--- config.mk ---
export PLATFORM = asap7
export DESIGN_NAME = rand_spawn_sched
export DESIGN_NICKNAME = d
export VERILOG_FILES = /design/src/rtl/rand_spawn_pkg.sv /design/src/rtl/rand_spawn_sched_bit_deser.sv /design/src/rtl/rand_spawn_sched.sv
export SDC_FILE = /design/constraint.sdc
export NUM_CORES = 1
export LEC_CHECK = 0
export BUFFER_PORTS_ARGS = -buffer_cell BUFx2_ASAP7_75t_R
export CORE_AREA = 1 1 6.5 7.8
export CORNER = WC
export CTS_BUF_LIST = BUFx8_ASAP7_75t_R
export DETAILED_ROUTE_END_ITERATION = 7
export DIE_AREA = 0 0 7.5 8.8
export PLACE_DENSITY = 0.83
export SLEW_MARGIN = 20
export SYNTH_ARGS = -nofsm -noshare
export SYNTH_HDL_FRONTEND = slang
export SYNTH_SLANG_ARGS = --single-unit
--- constraint.sdc ---
# times in ps, capacitances in fF
create_clock -name clk -period 889 [get_ports clk]
set_input_delay 88.9 -clock clk [delete_from_list [all_inputs] [get_ports clk]]
set_output_delay 88.9 -clock clk [all_outputs]
set_load 5 [all_outputs]
--- src/rtl/rand_spawn_pkg.sv ---
// Shared types and defaults for the random obstacle spawn scheduler.
package rand_spawn_pkg;

  typedef enum logic [1:0] {
    IDLE    = 2'd0,
    COLLECT = 2'd1,
    GAP     = 2'd2,
    OFFER   = 2'd3
  } state_e;

  localparam int WORD_W_DEF  = 8;
  localparam int LANE_W_DEF  = 2;
  localparam int GAP_MIN_DEF = 16;

  // Gap field is the low (word_w - lane_w) bits of the word.
  function automatic int unsigned gap_of(
    input int unsigned w,
    input int unsigned word_w,
    input int unsigned lane_w,
    input int unsigned gmin
  );
    int unsigned mask;
    mask = (32'd1 << (word_w - lane_w)) - 32'd1;
    return gmin + (w & mask);
  endfunction

endpackage

--- src/rtl/rand_spawn_sched_bit_deser.sv ---
// Serial-to-parallel collector: WORD_W bit shift register plus bit counter.
module bit_deser
  import rand_spawn_pkg::*;
#(
  parameter int WORD_W = WORD_W_DEF
) (
  input  logic              clk,
  input  logic              rst,
  input  logic              shift_en,
  input  logic              clr,
  input  logic              bit_in,
  output logic [WORD_W-1:0] word,
  output logic              word_done
);

  localparam int CW = (WORD_W > 2) ? $clog2(WORD_W) : 1;

  logic [WORD_W-1:0] shreg_q;
  logic [CW-1:0]     cnt_q;

  // word is the value after this edge's shift, so it is valid with word_done
  assign word      = {shreg_q[WORD_W-2:0], bit_in};
  assign word_done = shift_en && (cnt_q == CW'(WORD_W - 1));

  always_ff @(posedge clk) begin
    if (!rst) begin
      shreg_q <= '0;
      cnt_q   <= '0;
    end else if (clr) begin
      cnt_q <= '0;
    end else if (shift_en) begin
      shreg_q <= word;
      cnt_q   <= word_done ? '0 : cnt_q + 1'b1;
    end
  end

endmodule

--- src/rtl/rand_spawn_sched.sv ---
// Turns the serial random bitstream into lane/delay spawn requests.
// Optional lane guard: define RAND_SPAWN_LANE_GUARD_EN.
module rand_spawn_sched
  import rand_spawn_pkg::*;
#(
  parameter int WORD_W  = WORD_W_DEF,
  parameter int LANE_W  = LANE_W_DEF,
  parameter int GAP_MIN = GAP_MIN_DEF
) (
  input  logic              clk,
  input  logic              rst,
  input  logic              enable,
  input  logic              bit_in,
  output logic              spawn_valid,
  input  logic              spawn_ready,
  output logic [LANE_W-1:0] spawn_lane,
  output logic              busy
);

  localparam int GW = WORD_W - LANE_W + 8;

  state_e            state_q, state_d;
  logic [GW-1:0]     gap_q, gap_d;
  logic [LANE_W-1:0] lane_q, lane_d;
  logic [LANE_W-1:0] field, lane_pick;
  logic [WORD_W-1:0] word;
  logic              word_done;
  logic              shift_en, clr, hs;

  assign hs       = (state_q == OFFER) && spawn_ready;
  assign shift_en = (state_q == COLLECT) && enable;
  assign clr      = (state_q == IDLE) || hs;
  assign field    = word[WORD_W-1 -: LANE_W];

  bit_deser #(.WORD_W(WORD_W)) u_deser (
    .clk      (clk),
    .rst      (rst),
    .shift_en (shift_en),
    .clr      (clr),
    .bit_in   (bit_in),
    .word     (word),
    .word_done(word_done)
  );

`ifdef RAND_SPAWN_LANE_GUARD_EN
  logic [LANE_W-1:0] prev_q;
  logic              prev_ok_q;

  // Bump to the next lane so consecutive spawns never share one
  assign lane_pick = (prev_ok_q && field == prev_q) ?
                     field + LANE_W'(1) : field;

  always_ff @(posedge clk) begin
    if (!rst) begin
      prev_q    <= '0;
      prev_ok_q <= 1'b0;
    end else if (hs) begin
      prev_q    <= lane_q;
      prev_ok_q <= 1'b1;
    end
  end
`else
  assign lane_pick = field;
`endif

  always_ff @(posedge clk) begin
    if (!rst) state_q <= IDLE;
    else      state_q <= state_d;
  end

  always_comb begin
    state_d = state_q;
    unique case (state_q)
      IDLE:    if (enable) state_d = COLLECT;
      COLLECT: if (word_done) state_d = GAP;
      GAP:     if (enable && gap_q == '0) state_d = OFFER;
      OFFER:   if (spawn_ready) state_d = COLLECT;
    endcase
  end

  always_comb begin
    spawn_valid = (state_q == OFFER);
    busy        = (state_q != IDLE);
    spawn_lane  = lane_q;
  end

  always_comb begin
    gap_d  = gap_q;
    lane_d = lane_q;
    if (word_done) begin
      gap_d  = GW'(gap_of(32'(word), WORD_W, LANE_W, GAP_MIN));
      lane_d = lane_pick;
    end else if (state_q == GAP && enable && gap_q != '0) begin
      gap_d = gap_q - 1'b1;
    end
  end

  always_ff @(posedge clk) begin
    if (!rst) begin
      gap_q  <= '0;
      lane_q <= '0;
    end else begin
      gap_q  <= gap_d;
      lane_q <= lane_d;
    end
  end

endmodule

==> summary.txt, run 1 <==
Critical path
  • Crit-path max FO: 21
  • Worst setup EP type: flop
  • Crit path DAT: 584 ps
  • CP startpoint kind: flop
  • Setup CP Type: reg2reg
  • Required time worst endpoint: 950 ps

Synth
  • Net count after synthesis: 182
  • Post-synthesis register bit count: 28
  • Yosys cell types: 33
  • Seq/Total Area, Yosys: 0.361
  • Synth top area share: 0.361
  • Synth area leader: DFFHQNx1
  • Avg Inst Size Synth: 0.128 sq um
  • Mapped Area: 22.6 sq um
  • Mapped Cells: 177
  • Area contributors post-synth: DFFHQNx1 (36%), OA211x2 (6.2%), OA21x2 (5.9%), NAND2x1 (5.0%), AND3x1 (4.6%)
  • Synth warn: 1

Global routing
  • M3 Usage GRT: 0.126
  • Largest net degree at the start of global routing: 26
  • Layer with the highest usage: M2
  • First-pass GRT wire length: 551 microns
  • Vias in the first global route: 1324
  • GRT Util Overall: 0.0627
  • Routing usage on M4: 0.0167
  • GR Layer Usage M2: 0.136
  • Remaining Overflow, GRT: 0

Routing
  • Drt first pass iters: 2
  • ANT nets after route: 0
  • 1st-iter DRT viols: 23
  • DRC: 0
  • WL per Instance: 1.50 microns
  • Via count: 1452
  • Detailed-route wire length: 327 microns
  • Via density: 6.66

Power and ir drop
  • Sw frac: 0.221
  • Logic pwr share: 0.068
  • Psw: 0.0000117 W
  • Sequential fraction of design power: 0.581
  • Power per Cell Area: 2250 nW/um^2
  • Int Pwr: 0.0000409 W
  • Peak VDD IR: 1500 uV
  • Clock Power Share: 0.352
  • Leakage: 310 nW

Die
  • Die X-Extent: 7.50 microns
  • Die Span Y: 8.80 microns
  • Area of the die: 66.0 sq um
  • IO Count: 9
  • Initial Util: 0.640
  • Core Footprint: 35.3 sq um
  • Rows: 24

STA
  • Max-slew violations: 0
  • Fmax: 1910 MHz
  • Worst slew margin: 0.273
  • Fin. Hold Viols: 0
  • Worst Max-Slew Pin Slew: 233 ps
  • Setup Skew: 4.07 ps
  • Min Hold Slack: 72.9 ps
  • Part of the cycle the worst path needs: 0.587
  • Setup ws final: 367 ps
  • Min Clock Period, post-route: 522 ps
  • Total Neg Setup Slack: 0 ps
  • Final setup fails: 0
  • RSZ-0062 raised after global routing: no

Clock tree
  • Worst-skew pair later-pin latency: 67 ps
  • Clock root buffer: BUFx8
  • Clock transition at the registers of the reported paths: 29 ps
  • Hold Buf Count CTS: 0
  • Max Root-Sink Buffers: 2
  • Post-CTS setup buffer count: 0
  • CTS resizes: 0
  • H-tree depth: 1
  • CTS tree: built
  • CTS Sinks: 28
  • CTS buffer count: 3

Place
  • Routability cong.: 0.486
  • Detailed Place HPWL: 238 microns
  • Pre-CTS WS: 379 ps
  • IO Port Bufs: 8
  • Placed cells: 214

Cells and area
  • P&R area growth vs syn: 4.00%
  • Share of layout cells above drive strength 1: 0.365
  • Layout net count: 176
  • Post-Layout Cell Count: 218
  • Fillers: 170
  • Ant. Diodes: 0
  • Core Util, Final: 0.665

Job
  • Max_cap viols: 0

Run status
  • Status: finished clean

Min path
  • Worst Hold Class: in2reg
==> metrics by stage <==
stage | total power (W) | instance area (sq um)
finish | 0.0000529 | 23.5
global route | 0.0000538 | 23.5
CTS | 0.0000529 | 23.5
detailed placement | 0.0000353 | 22.9
global placement | 0.0000353 | 22.9
floorplan | 0.0000354 | 22.6
==> power by group through the flow <==
stage                     clock network (W)  registers [W]   logic (W)
after floorplan                           0      0.0000316  0.00000376
after global placement                    0      0.0000318  0.00000349
after detailed placement                  0      0.0000318  0.00000355
after CTS                         0.0000186      0.0000307  0.00000357
after global routing              0.0000193      0.0000307  0.00000372
final                             0.0000186      0.0000307  0.00000358
==> cells in the final DEF, fill, tap and decap left out, types with 5 or more instances in the layout <==
cell	netlist	final
OR3x1	5	5
INVx1	20	20
AND3x1	12	12
AND4x1	5	5
OA21x2	13	13
OR4x1	5	5
DFFHQNx1	28	28
AND2x2	7	7
NAND2x1	13	13
OA211x2	12	12
BUFx2	13	8
NOR2x1	9	9
==> critical path: stages, from the launching register on <==
cell and delay [ps]:
DFFHQNx1 129, INVx1 50, OR4x1 142, OA211x2 109
AO21x1 35, OA211x2 47
==> registers in the layout, summed over array words and instances (netlist names) <==
| register | flops |
|---|---|
| gap_q | 14 |
| spawn_lane | 2 |
| state_q | 2 |
| u_deser.cnt_q | 3 |
| u_deser.shreg_q | 7 |
==> cells by family (layout without fill, tap and decap cells) <==
family                    Yosys count  count (layout)  synth area share
and+or+nand+nor                    72              72             0.330
buffers and inverters              40              33             0.116
AOI/OAI and AO/OA                  31              31             0.150
DFF                                28              28             0.361
xor gates and xnor gates            6               6            0.0426
==> routing by layer <==
| layer | up-vias | wire length, microns | share of wire |
|---|---|---|---|
| M3 | 59 | 170 | 0.52 |
| M5 | 0 | 12 | 0.037 |
| M2 | 791 | 129 | 0.39 |
| M4 | 14 | 15 | 0.046 |
| M1 | 588 | - | - |
| M7 | - | 0 | 0 |
| M6 | 0 | 0 | 0 |
==> cell type report <==
cell class / count / area [sq um] / area share
Clock buffer: 3 / 0.525 / 0.0223
Tap cell: 48 / 1.40 / 0.0595
Sequential cell: 28 / 8.16 / 0.347
Multi-Input combinational cell: 109 / 11.8 / 0.503
Inverter: 21 / 0.948 / 0.0403
Timing Repair Buffer: 8 / 0.583 / 0.0248
Clock inverter: 1 / 0.0729 / 0.00310
==> final timing paths <==
path | depth (start not counted) | slack, ps | startpoint | to
max | 5 | 367 | state_q[1]$_SDFFE_PN0P_ | gap_q[5]$_SDFFE_PN0P_
min | 3 | 73 | spawn_ready | state_q[1]$_SDFFE_PN0P_
max reg2reg | 5 | 367 | state_q[1]$_SDFFE_PN0P_ | gap_q[5]$_SDFFE_PN0P_
min reg2reg | 2 | 90 | gap_q[13]$_SDFFE_PN0P_ | gap_q[13]$_SDFFE_PN0P_
==> cell usage after synthesis <==
cell type   n
OAI21x1     1
AO21x1      2
NAND2x1    13
INVx1      20
BUFx6f      3
OR3x1       5
OA211x2    12
AND3x2      1
AOI21x1     2
BUFx3       2
OR2x2       1
INVx3       1
AND2x4      1
AND5x2      2
XOR2x2      3
BUFx4f      1
AND2x2      7
XNOR2x2     3
OR3x2       1
DFFHQNx1   28
OR5x1       2
AND4x2      3
AND3x1     12
AND5x1      2
BUFx2      13
OR4x1       5
OR5x2       1
AND4x1      5
NAND3x1     1
OA21x2     13
AO221x1     1
NOR2x1      9
NOR3x2      1
(Power assumes the default switching activity.)
==> inputs of run 2 (changes only) <==
CORE_AREA = 1 1 7 8.3   (was 1 1 6.5 7.8)
DIE_AREA = 0 0 8 9.3   (was 0 0 7.5 8.8)
PLACE_DENSITY = 0.75   (was 0.83)
clock period = 470 ps   (was 889 ps; I/O delays follow)
==> summary.txt, run 2 (synthesized netlist as in run 1, its figures left out) <==
Run status
  • Status: finished clean (unchanged)

STA
  • Total Neg Setup Slack: 0 ps (unchanged)
  • Fin. Hold Viols: 0 (unchanged)
  • Setup ws final: 46.2 ps (was 367 ps)
  • RSZ-0062 raised after global routing: no (unchanged)
  • Min Clock Period, post-route: 424 ps (was 522 ps)
  • Worst slew margin: 0.631 (was 0.273)
  • Worst Max-Slew Pin Slew: 118 ps (was 233 ps)
  • Part of the cycle the worst path needs: 0.902 (was 0.587)
  • Fmax: 2360 MHz (was 1910 MHz)
  • Final setup fails: 0 (unchanged)
  • Max-slew violations: 0 (unchanged)
  • Setup Skew: 3.16 ps (was 4.07 ps)

Routing
  • WL per Instance: 1.54 microns (was 1.50 microns)
  • ANT nets after route: 0 (unchanged)
  • DRC: 0 (unchanged)
  • Via count: 1430 (was 1452)
  • M3 Wirelength: 182 microns (was 170 microns)
  • Drt first pass iters: 2 (unchanged)
  • Detailed-route wire length: 350 microns (was 327 microns)
  • 1st-iter DRT viols: 65 (was 23)
  • M4 WL: 14 microns (was 15 microns)
  • Via density: 6.27 (was 6.66)
  • Routed length on M2: 138 microns (was 129 microns)

Clock tree
  • Post-CTS setup buffer count: 0 (unchanged)
  • Hold Buf Count CTS: 0 (unchanged)
  • CTS resizes: 0 (unchanged)
  • CTS tree: built (unchanged)
  • Clock transition at the registers of the reported paths: 27 ps (was 29 ps)
  • Worst-skew pair later-pin latency: 66 ps (was 67 ps)
  • Max Root-Sink Buffers: 2 (unchanged)
  • CTS buffer count: 3 (unchanged)
  • H-tree depth: 1 (unchanged)
  • Clock root buffer: BUFx8 (unchanged)
  • CTS Sinks: 28 (unchanged)

Die
  • Die X-Extent: 8 microns (was 7.50 microns)
  • Area of the die: 74.4 sq um (was 66.0 sq um)
  • Rows: 26 (was 24)
  • Core Footprint: 41.7 sq um (was 35.3 sq um)
  • IO Count: 9 (unchanged)
  • Initial Util: 0.542 (was 0.640)
  • Die Span Y: 9.30 microns (was 8.80 microns)

Critical path
  • Crit path DAT: 473 ps (was 584 ps)
  • Crit-path max FO: 5 (was 21)
  • Setup CP Type: reg2reg (unchanged)
  • R2R Setup Slk: 46 ps (was 367 ps)
  • CP startpoint kind: flop (unchanged)
  • Required time worst endpoint: 519 ps (was 950 ps)
  • Worst setup EP type: flop (unchanged)

Global routing
  • First-pass GRT wire length: 593 microns (was 551 microns)
  • GRT Util Overall: 0.0602 (was 0.0627)
  • Vias in the first global route: 1418 (was 1324)
  • Remaining Overflow, GRT: 0 (unchanged)
  • Largest net degree at the start of global routing: 26 (unchanged)

Cells and area
  • Number of flip-flops in the largest register: 14 (unchanged)
  • Most flops, register: gap_q (unchanged)
  • Most frequent cells in the layout: DFFHQNx1 (28), INVx1 (20), BUFx2 (14) (was DFFHQNx1 (28), INVx1 (20), NAND2x1 (13), OA21x2 (13))
  • P&R area growth vs syn: 6.90% (was 4.00%)
  • Ant. Diodes: 0 (unchanged)
  • Commonest non-fill, non-tap cell in the layout: DFFHQNx1 (unchanged)
  • Core Util, Final: 0.580 (was 0.665)
  • Share of layout cells above drive strength 1: 0.386 (was 0.365)
  • Biggest regs: gap_q (14), u_deser.shreg_q (7), u_deser.cnt_q (3) (unchanged)
  • Layout net count: 182 (was 176)

Job
  • Max_cap viols: 0 (unchanged)

Place
  • Detailed Place HPWL: 253 microns (was 238 microns)
  • IO Port Bufs: 8 (unchanged)
  • Routability cong.: 0.504 (was 0.486)
  • Pre-CTS WS: 44.0 ps (was 379 ps)

Power and ir drop
  • Leakage: 321 nW (was 310 nW)
  • Peak VDD IR: 1550 uV (was 1500 uV)
  • Power per Cell Area: 4310 nW/um^2 (was 2250 nW/um^2)

Min path
  • Worst Hold Class: in2reg (unchanged)
==> run 2: changes by cell type in the layout (fill, tap and decap cells not counted) <==
| cell | before | now |
|---|---|---|
| BUFx2 | 8 | 14 |
| BUFx8 | 3 | 4 |
| INVx3 | 2 | 1 |
==> run 2: routing by layer <==
layer | part of all wire | GRT usage | up-vias
M1 | - | - | 600
M2 | 0.39 | 0.120 | 763
M3 | 0.52 | 0.132 | 54
M4 | 0.040 | 0.0147 | 13
M5 | 0.043 | 0.0247 | 0
M6 | 0 | 0 | 0
M7 | 0 | 0 | -
==> run 2: worst paths after layout <==
check             cells past startpoint                 endpoint              startpoint
setup / recovery                      5    gap_q[7]$_SDFFE_PN0P_   gap_q[0]$_SDFFE_PN0P_
hold / removal                        3  state_q[1]$_SDFFE_PN0P_             spawn_ready
hold reg to reg                       2   gap_q[13]$_SDFFE_PN0P_  gap_q[13]$_SDFFE_PN0P_
setup reg to reg                      5    gap_q[7]$_SDFFE_PN0P_   gap_q[0]$_SDFFE_PN0P_
==> run 2: stage by stage <==
step           total power (W)  std cells  instance area (sq um)  hold slack [ps]
5_1_grt               0.000107        228                   24.2             29.3
6_report              0.000104        228                   24.2             30.4
3_5_place_dp         0.0000669        224                   23.5             90.5
2_1_floorplan        0.0000666        177                   22.6             74.4
4_1_cts               0.000105        228                   24.2             29.5
3_3_place_gp         0.0000668        224                   23.5             89.6
==> run 2: power by group <==
| group | total [W] | internal [W] | switching (W) |
|---|---|---|---|
| logic | 0.00000715 | 0.00000303 | 0.00000388 |
| clock network | 0.0000392 | 0.0000227 | 0.0000166 |
| registers | 0.0000579 | 0.0000569 | 0.000000926 |
==> run 2: final cells by class <==
| cell class | instances | area [sq um] |
|---|---|---|
| clock buffer | 4 | 0.700 |
| inverter | 21 | 0.948 |
| tap | 52 | 1.52 |
| timing repair buffer | 14 | 1.02 |
| multi-input combinational | 109 | 11.8 |
| fill | 214 | 17.5 |
| sequential | 28 | 8.16 |
==> run 2: worst max-delay path, stage by stage (launching register included) <==
cell and delay [ps]:
DFFHQNx1 107, NAND3x1 31, OR5x2 108, OR5x1 80
XOR2x2 54, AND2x4 26
==> inputs of run 3 (changes only) <==
--- a/config.mk
+++ b/config.mk
@@ -14,2 +14,3 @@
 export PLACE_DENSITY = 0.75
+export SKIP_CTS_REPAIR_TIMING = 1
 export SLEW_MARGIN = 20
==> constraint.sdc (replaced) <==
# times in ps, capacitances in fF
create_clock -name clk -period 470 [get_ports clk]
set_input_delay 94 -clock clk [delete_from_list [all_inputs] [get_ports clk]]
set_output_delay 94 -clock clk [all_outputs]
set_load 5 [all_outputs]
==> summary.txt, run 3 (synthesized netlist as in run 1, its figures left out) <==
Cells and area
  • Number of flip-flops in the largest register: 14 (unchanged)
  • Fillers: 217 (was 214)
  • FF+latch area: 8.16 sq um (unchanged)
  • Biggest regs: gap_q (14), u_deser.shreg_q (7), u_deser.cnt_q (3) (unchanged)
  • Post-Layout Cell Count: 229 (was 228)
  • Area of the multi-input gates: 11.8 sq um (unchanged)
  • P&R area growth vs syn: 7.22% (was 6.90%)
  • Layout net count: 183 (was 182)
  • Ant. Diodes: 0 (unchanged)
  • Share of layout cells above drive strength 1: 0.390 (was 0.386)
  • Most flops, register: gap_q (unchanged)
  • Most frequent cells in the layout: DFFHQNx1 (28), INVx1 (20), BUFx2 (15) (was DFFHQNx1 (28), INVx1 (20), BUFx2 (14))
  • Commonest non-fill, non-tap cell in the layout: DFFHQNx1 (unchanged)

STA
  • Fmax: 2390 MHz (was 2360 MHz)
  • Max-slew violations: 0 (unchanged)
  • Min Clock Period, post-route: 418 ps (was 424 ps)
  • Worst slew margin: 0.638 (was 0.631)
  • Part of the cycle the worst path needs: 0.890 (was 0.902)
  • Setup Skew: 3.24 ps (was 3.16 ps)
  • Worst Max-Slew Pin Slew: 116 ps (was 118 ps)
  • RSZ-0062 raised after global routing: no (unchanged)
  • Fin. Hold Viols: 0 (unchanged)
  • Final setup fails: 0 (unchanged)
  • Total Neg Setup Slack: 0 ps (unchanged)
  • Min Hold Slack: 80.3 ps (was 30.4 ps)

Power and ir drop
  • Logic pwr share: 0.068 (was 0.069)
  • Int Pwr: 0.0000825 W (about the same)
  • Psw: 0.0000212 W (was 0.0000214 W)
  • Clock Power Share: 0.376 (about the same)
  • Peak VDD IR: 1540 uV (was 1550 uV)
  • Power per Cell Area: 4290 nW/um^2 (was 4310 nW/um^2)
  • Leakage: 322 nW (was 321 nW)
  • Sequential fraction of design power: 0.556 (was 0.555)
  • Sw frac: 0.204 (was 0.205)

Job
  • Max_cap viols: 0 (unchanged)

Clock tree
  • Clock root buffer: BUFx8 (unchanged)
  • CTS Sinks: 28 (unchanged)
  • H-tree depth: 1 (unchanged)
  • CTS tree: built (unchanged)
  • Worst-skew pair later-pin latency: 66 ps (about the same)
  • Clock transition at the registers of the reported paths: 27 ps (about the same)
  • CTS buffer count: 3 (unchanged)
  • Max Root-Sink Buffers: 2 (unchanged)

Global routing
  • Vias in the first global route: 1373 (was 1418)
  • Largest net degree at the start of global routing: 26 (unchanged)
  • First-pass GRT wire length: 559 microns (was 593 microns)
  • Remaining Overflow, GRT: 0 (unchanged)
  • GRT Util Overall: 0.0564 (was 0.0602)

Routing
  • DRC: 0 (unchanged)
  • ANT nets after route: 0 (unchanged)
  • Detailed-route wire length: 332 microns (was 350 microns)
  • Drt first pass iters: 2 (unchanged)
  • M3 Wirelength: 171 microns (was 182 microns)
  • 1st-iter DRT viols: 60 (was 65)
  • M4 WL: 20 microns (was 14 microns)
  • Routed length on M2: 126 microns (was 138 microns)
  • WL per Instance: 1.45 microns (was 1.54 microns)
  • Via density: 6.34 (was 6.27)
  • Via count: 1452 (was 1430)
  • Top Layer Used: M5 (unchanged)

Die
  • Die Span Y: 9.30 microns (unchanged)
  • Initial Util: 0.542 (unchanged)
  • Core Footprint: 41.7 sq um (unchanged)
  • Area of the die: 74.4 sq um (unchanged)
  • Die X-Extent: 8 microns (unchanged)
  • IO Count: 9 (unchanged)
  • Rows: 26 (unchanged)

Place
  • Placed cells: 225 (was 224)
  • Detailed Place HPWL: 249 microns (was 253 microns)
  • Routability cong.: 0.503 (was 0.504)
  • IO Port Bufs: 8 (unchanged)

Critical path
  • Setup CP Type: reg2reg (unchanged)
  • Required time worst endpoint: 534 ps (was 519 ps)
  • Crit-path max FO: 13 (was 5)
  • Worst setup EP type: flop (unchanged)
  • CP startpoint kind: flop (unchanged)
  • Crit path DAT: 483 ps (was 473 ps)

Min path
  • Worst Hold Class: in2reg (unchanged)

Run status
  • Status: finished clean (unchanged)
==> run 3: cell types whose count changed in the layout (fill, tap and decap cells not counted), sizes merged <==
cell,previous run,this run
BUF,18,19
==> run 3: cell type report <==
class                           instances  share of cell area
Multi-Input combinational cell        109               0.488
Tap cell                               52              0.0625
Inverter                               21              0.0391
Sequential cell                        28               0.337
Clock buffer                            4              0.0289
Timing Repair Buffer                   15              0.0451
==> run 3: stage by stage <==
step / util / area (sq um) / total power, W / worst slack [ps]
finish: 0.581 / 24.2 / 0.000104 / 51.7
detailed placement: 0.565 / 23.5 / 0.0000669 / 28.8
floorplan: - / 22.6 / 0.0000666 / 55.8
CTS: 0.581 / 24.2 / 0.000105 / 53.3
global placement: 0.565 / 23.5 / 0.0000668 / 36.1
global route: 0.581 / 24.2 / 0.000107 / 42.3
==> run 3: path summary, 6_finish.rpt <==
kind / end / slack (ps) / startpoint / cells past startpoint
worst min-delay path: state_q[1]$_SDFFE_PN0P_ / 80 / spawn_ready / 3
worst max-delay path: gap_q[1]$_SDFFE_PN0P_ / 52 / u_deser.cnt_q[0]$_SDFFE_PP0P_ / 5
worst max register to register: gap_q[1]$_SDFFE_PN0P_ / 52 / u_deser.cnt_q[0]$_SDFFE_PP0P_ / 5
worst min register to register: gap_q[13]$_SDFFE_PN0P_ / 92 / gap_q[13]$_SDFFE_PN0P_ / 2
==> run 3: routing by layer <==
metal | GRT usage | vias up
M1 | - | 603
M2 | 0.114 | 765
M3 | 0.123 | 70
M4 | 0.0147 | 14
M5 | 0.0201 | 0
M6 | 0 | 0
M7 | 0 | -
==> run 3: worst max-delay path, stage by stage (launching register included) <==
cell      delay (ps)
DFFHQNx1         102
OR3x1             55
OR4x1             89
BUFx2             72
AND5x1            53
OR3x1             45
==> run 3: power by group through the flow <==
stage	logic [W]	registers (W)	clock network, W
after floorplan	0.00000688	0.0000597	0
final	0.00000707	0.0000579	0.0000391
after detailed placement	0.00000701	0.0000599	0
after CTS	0.00000705	0.0000579	0.0000398
after global placement	0.00000695	0.0000599	0
after global routing	0.00000741	0.0000579	0.0000413
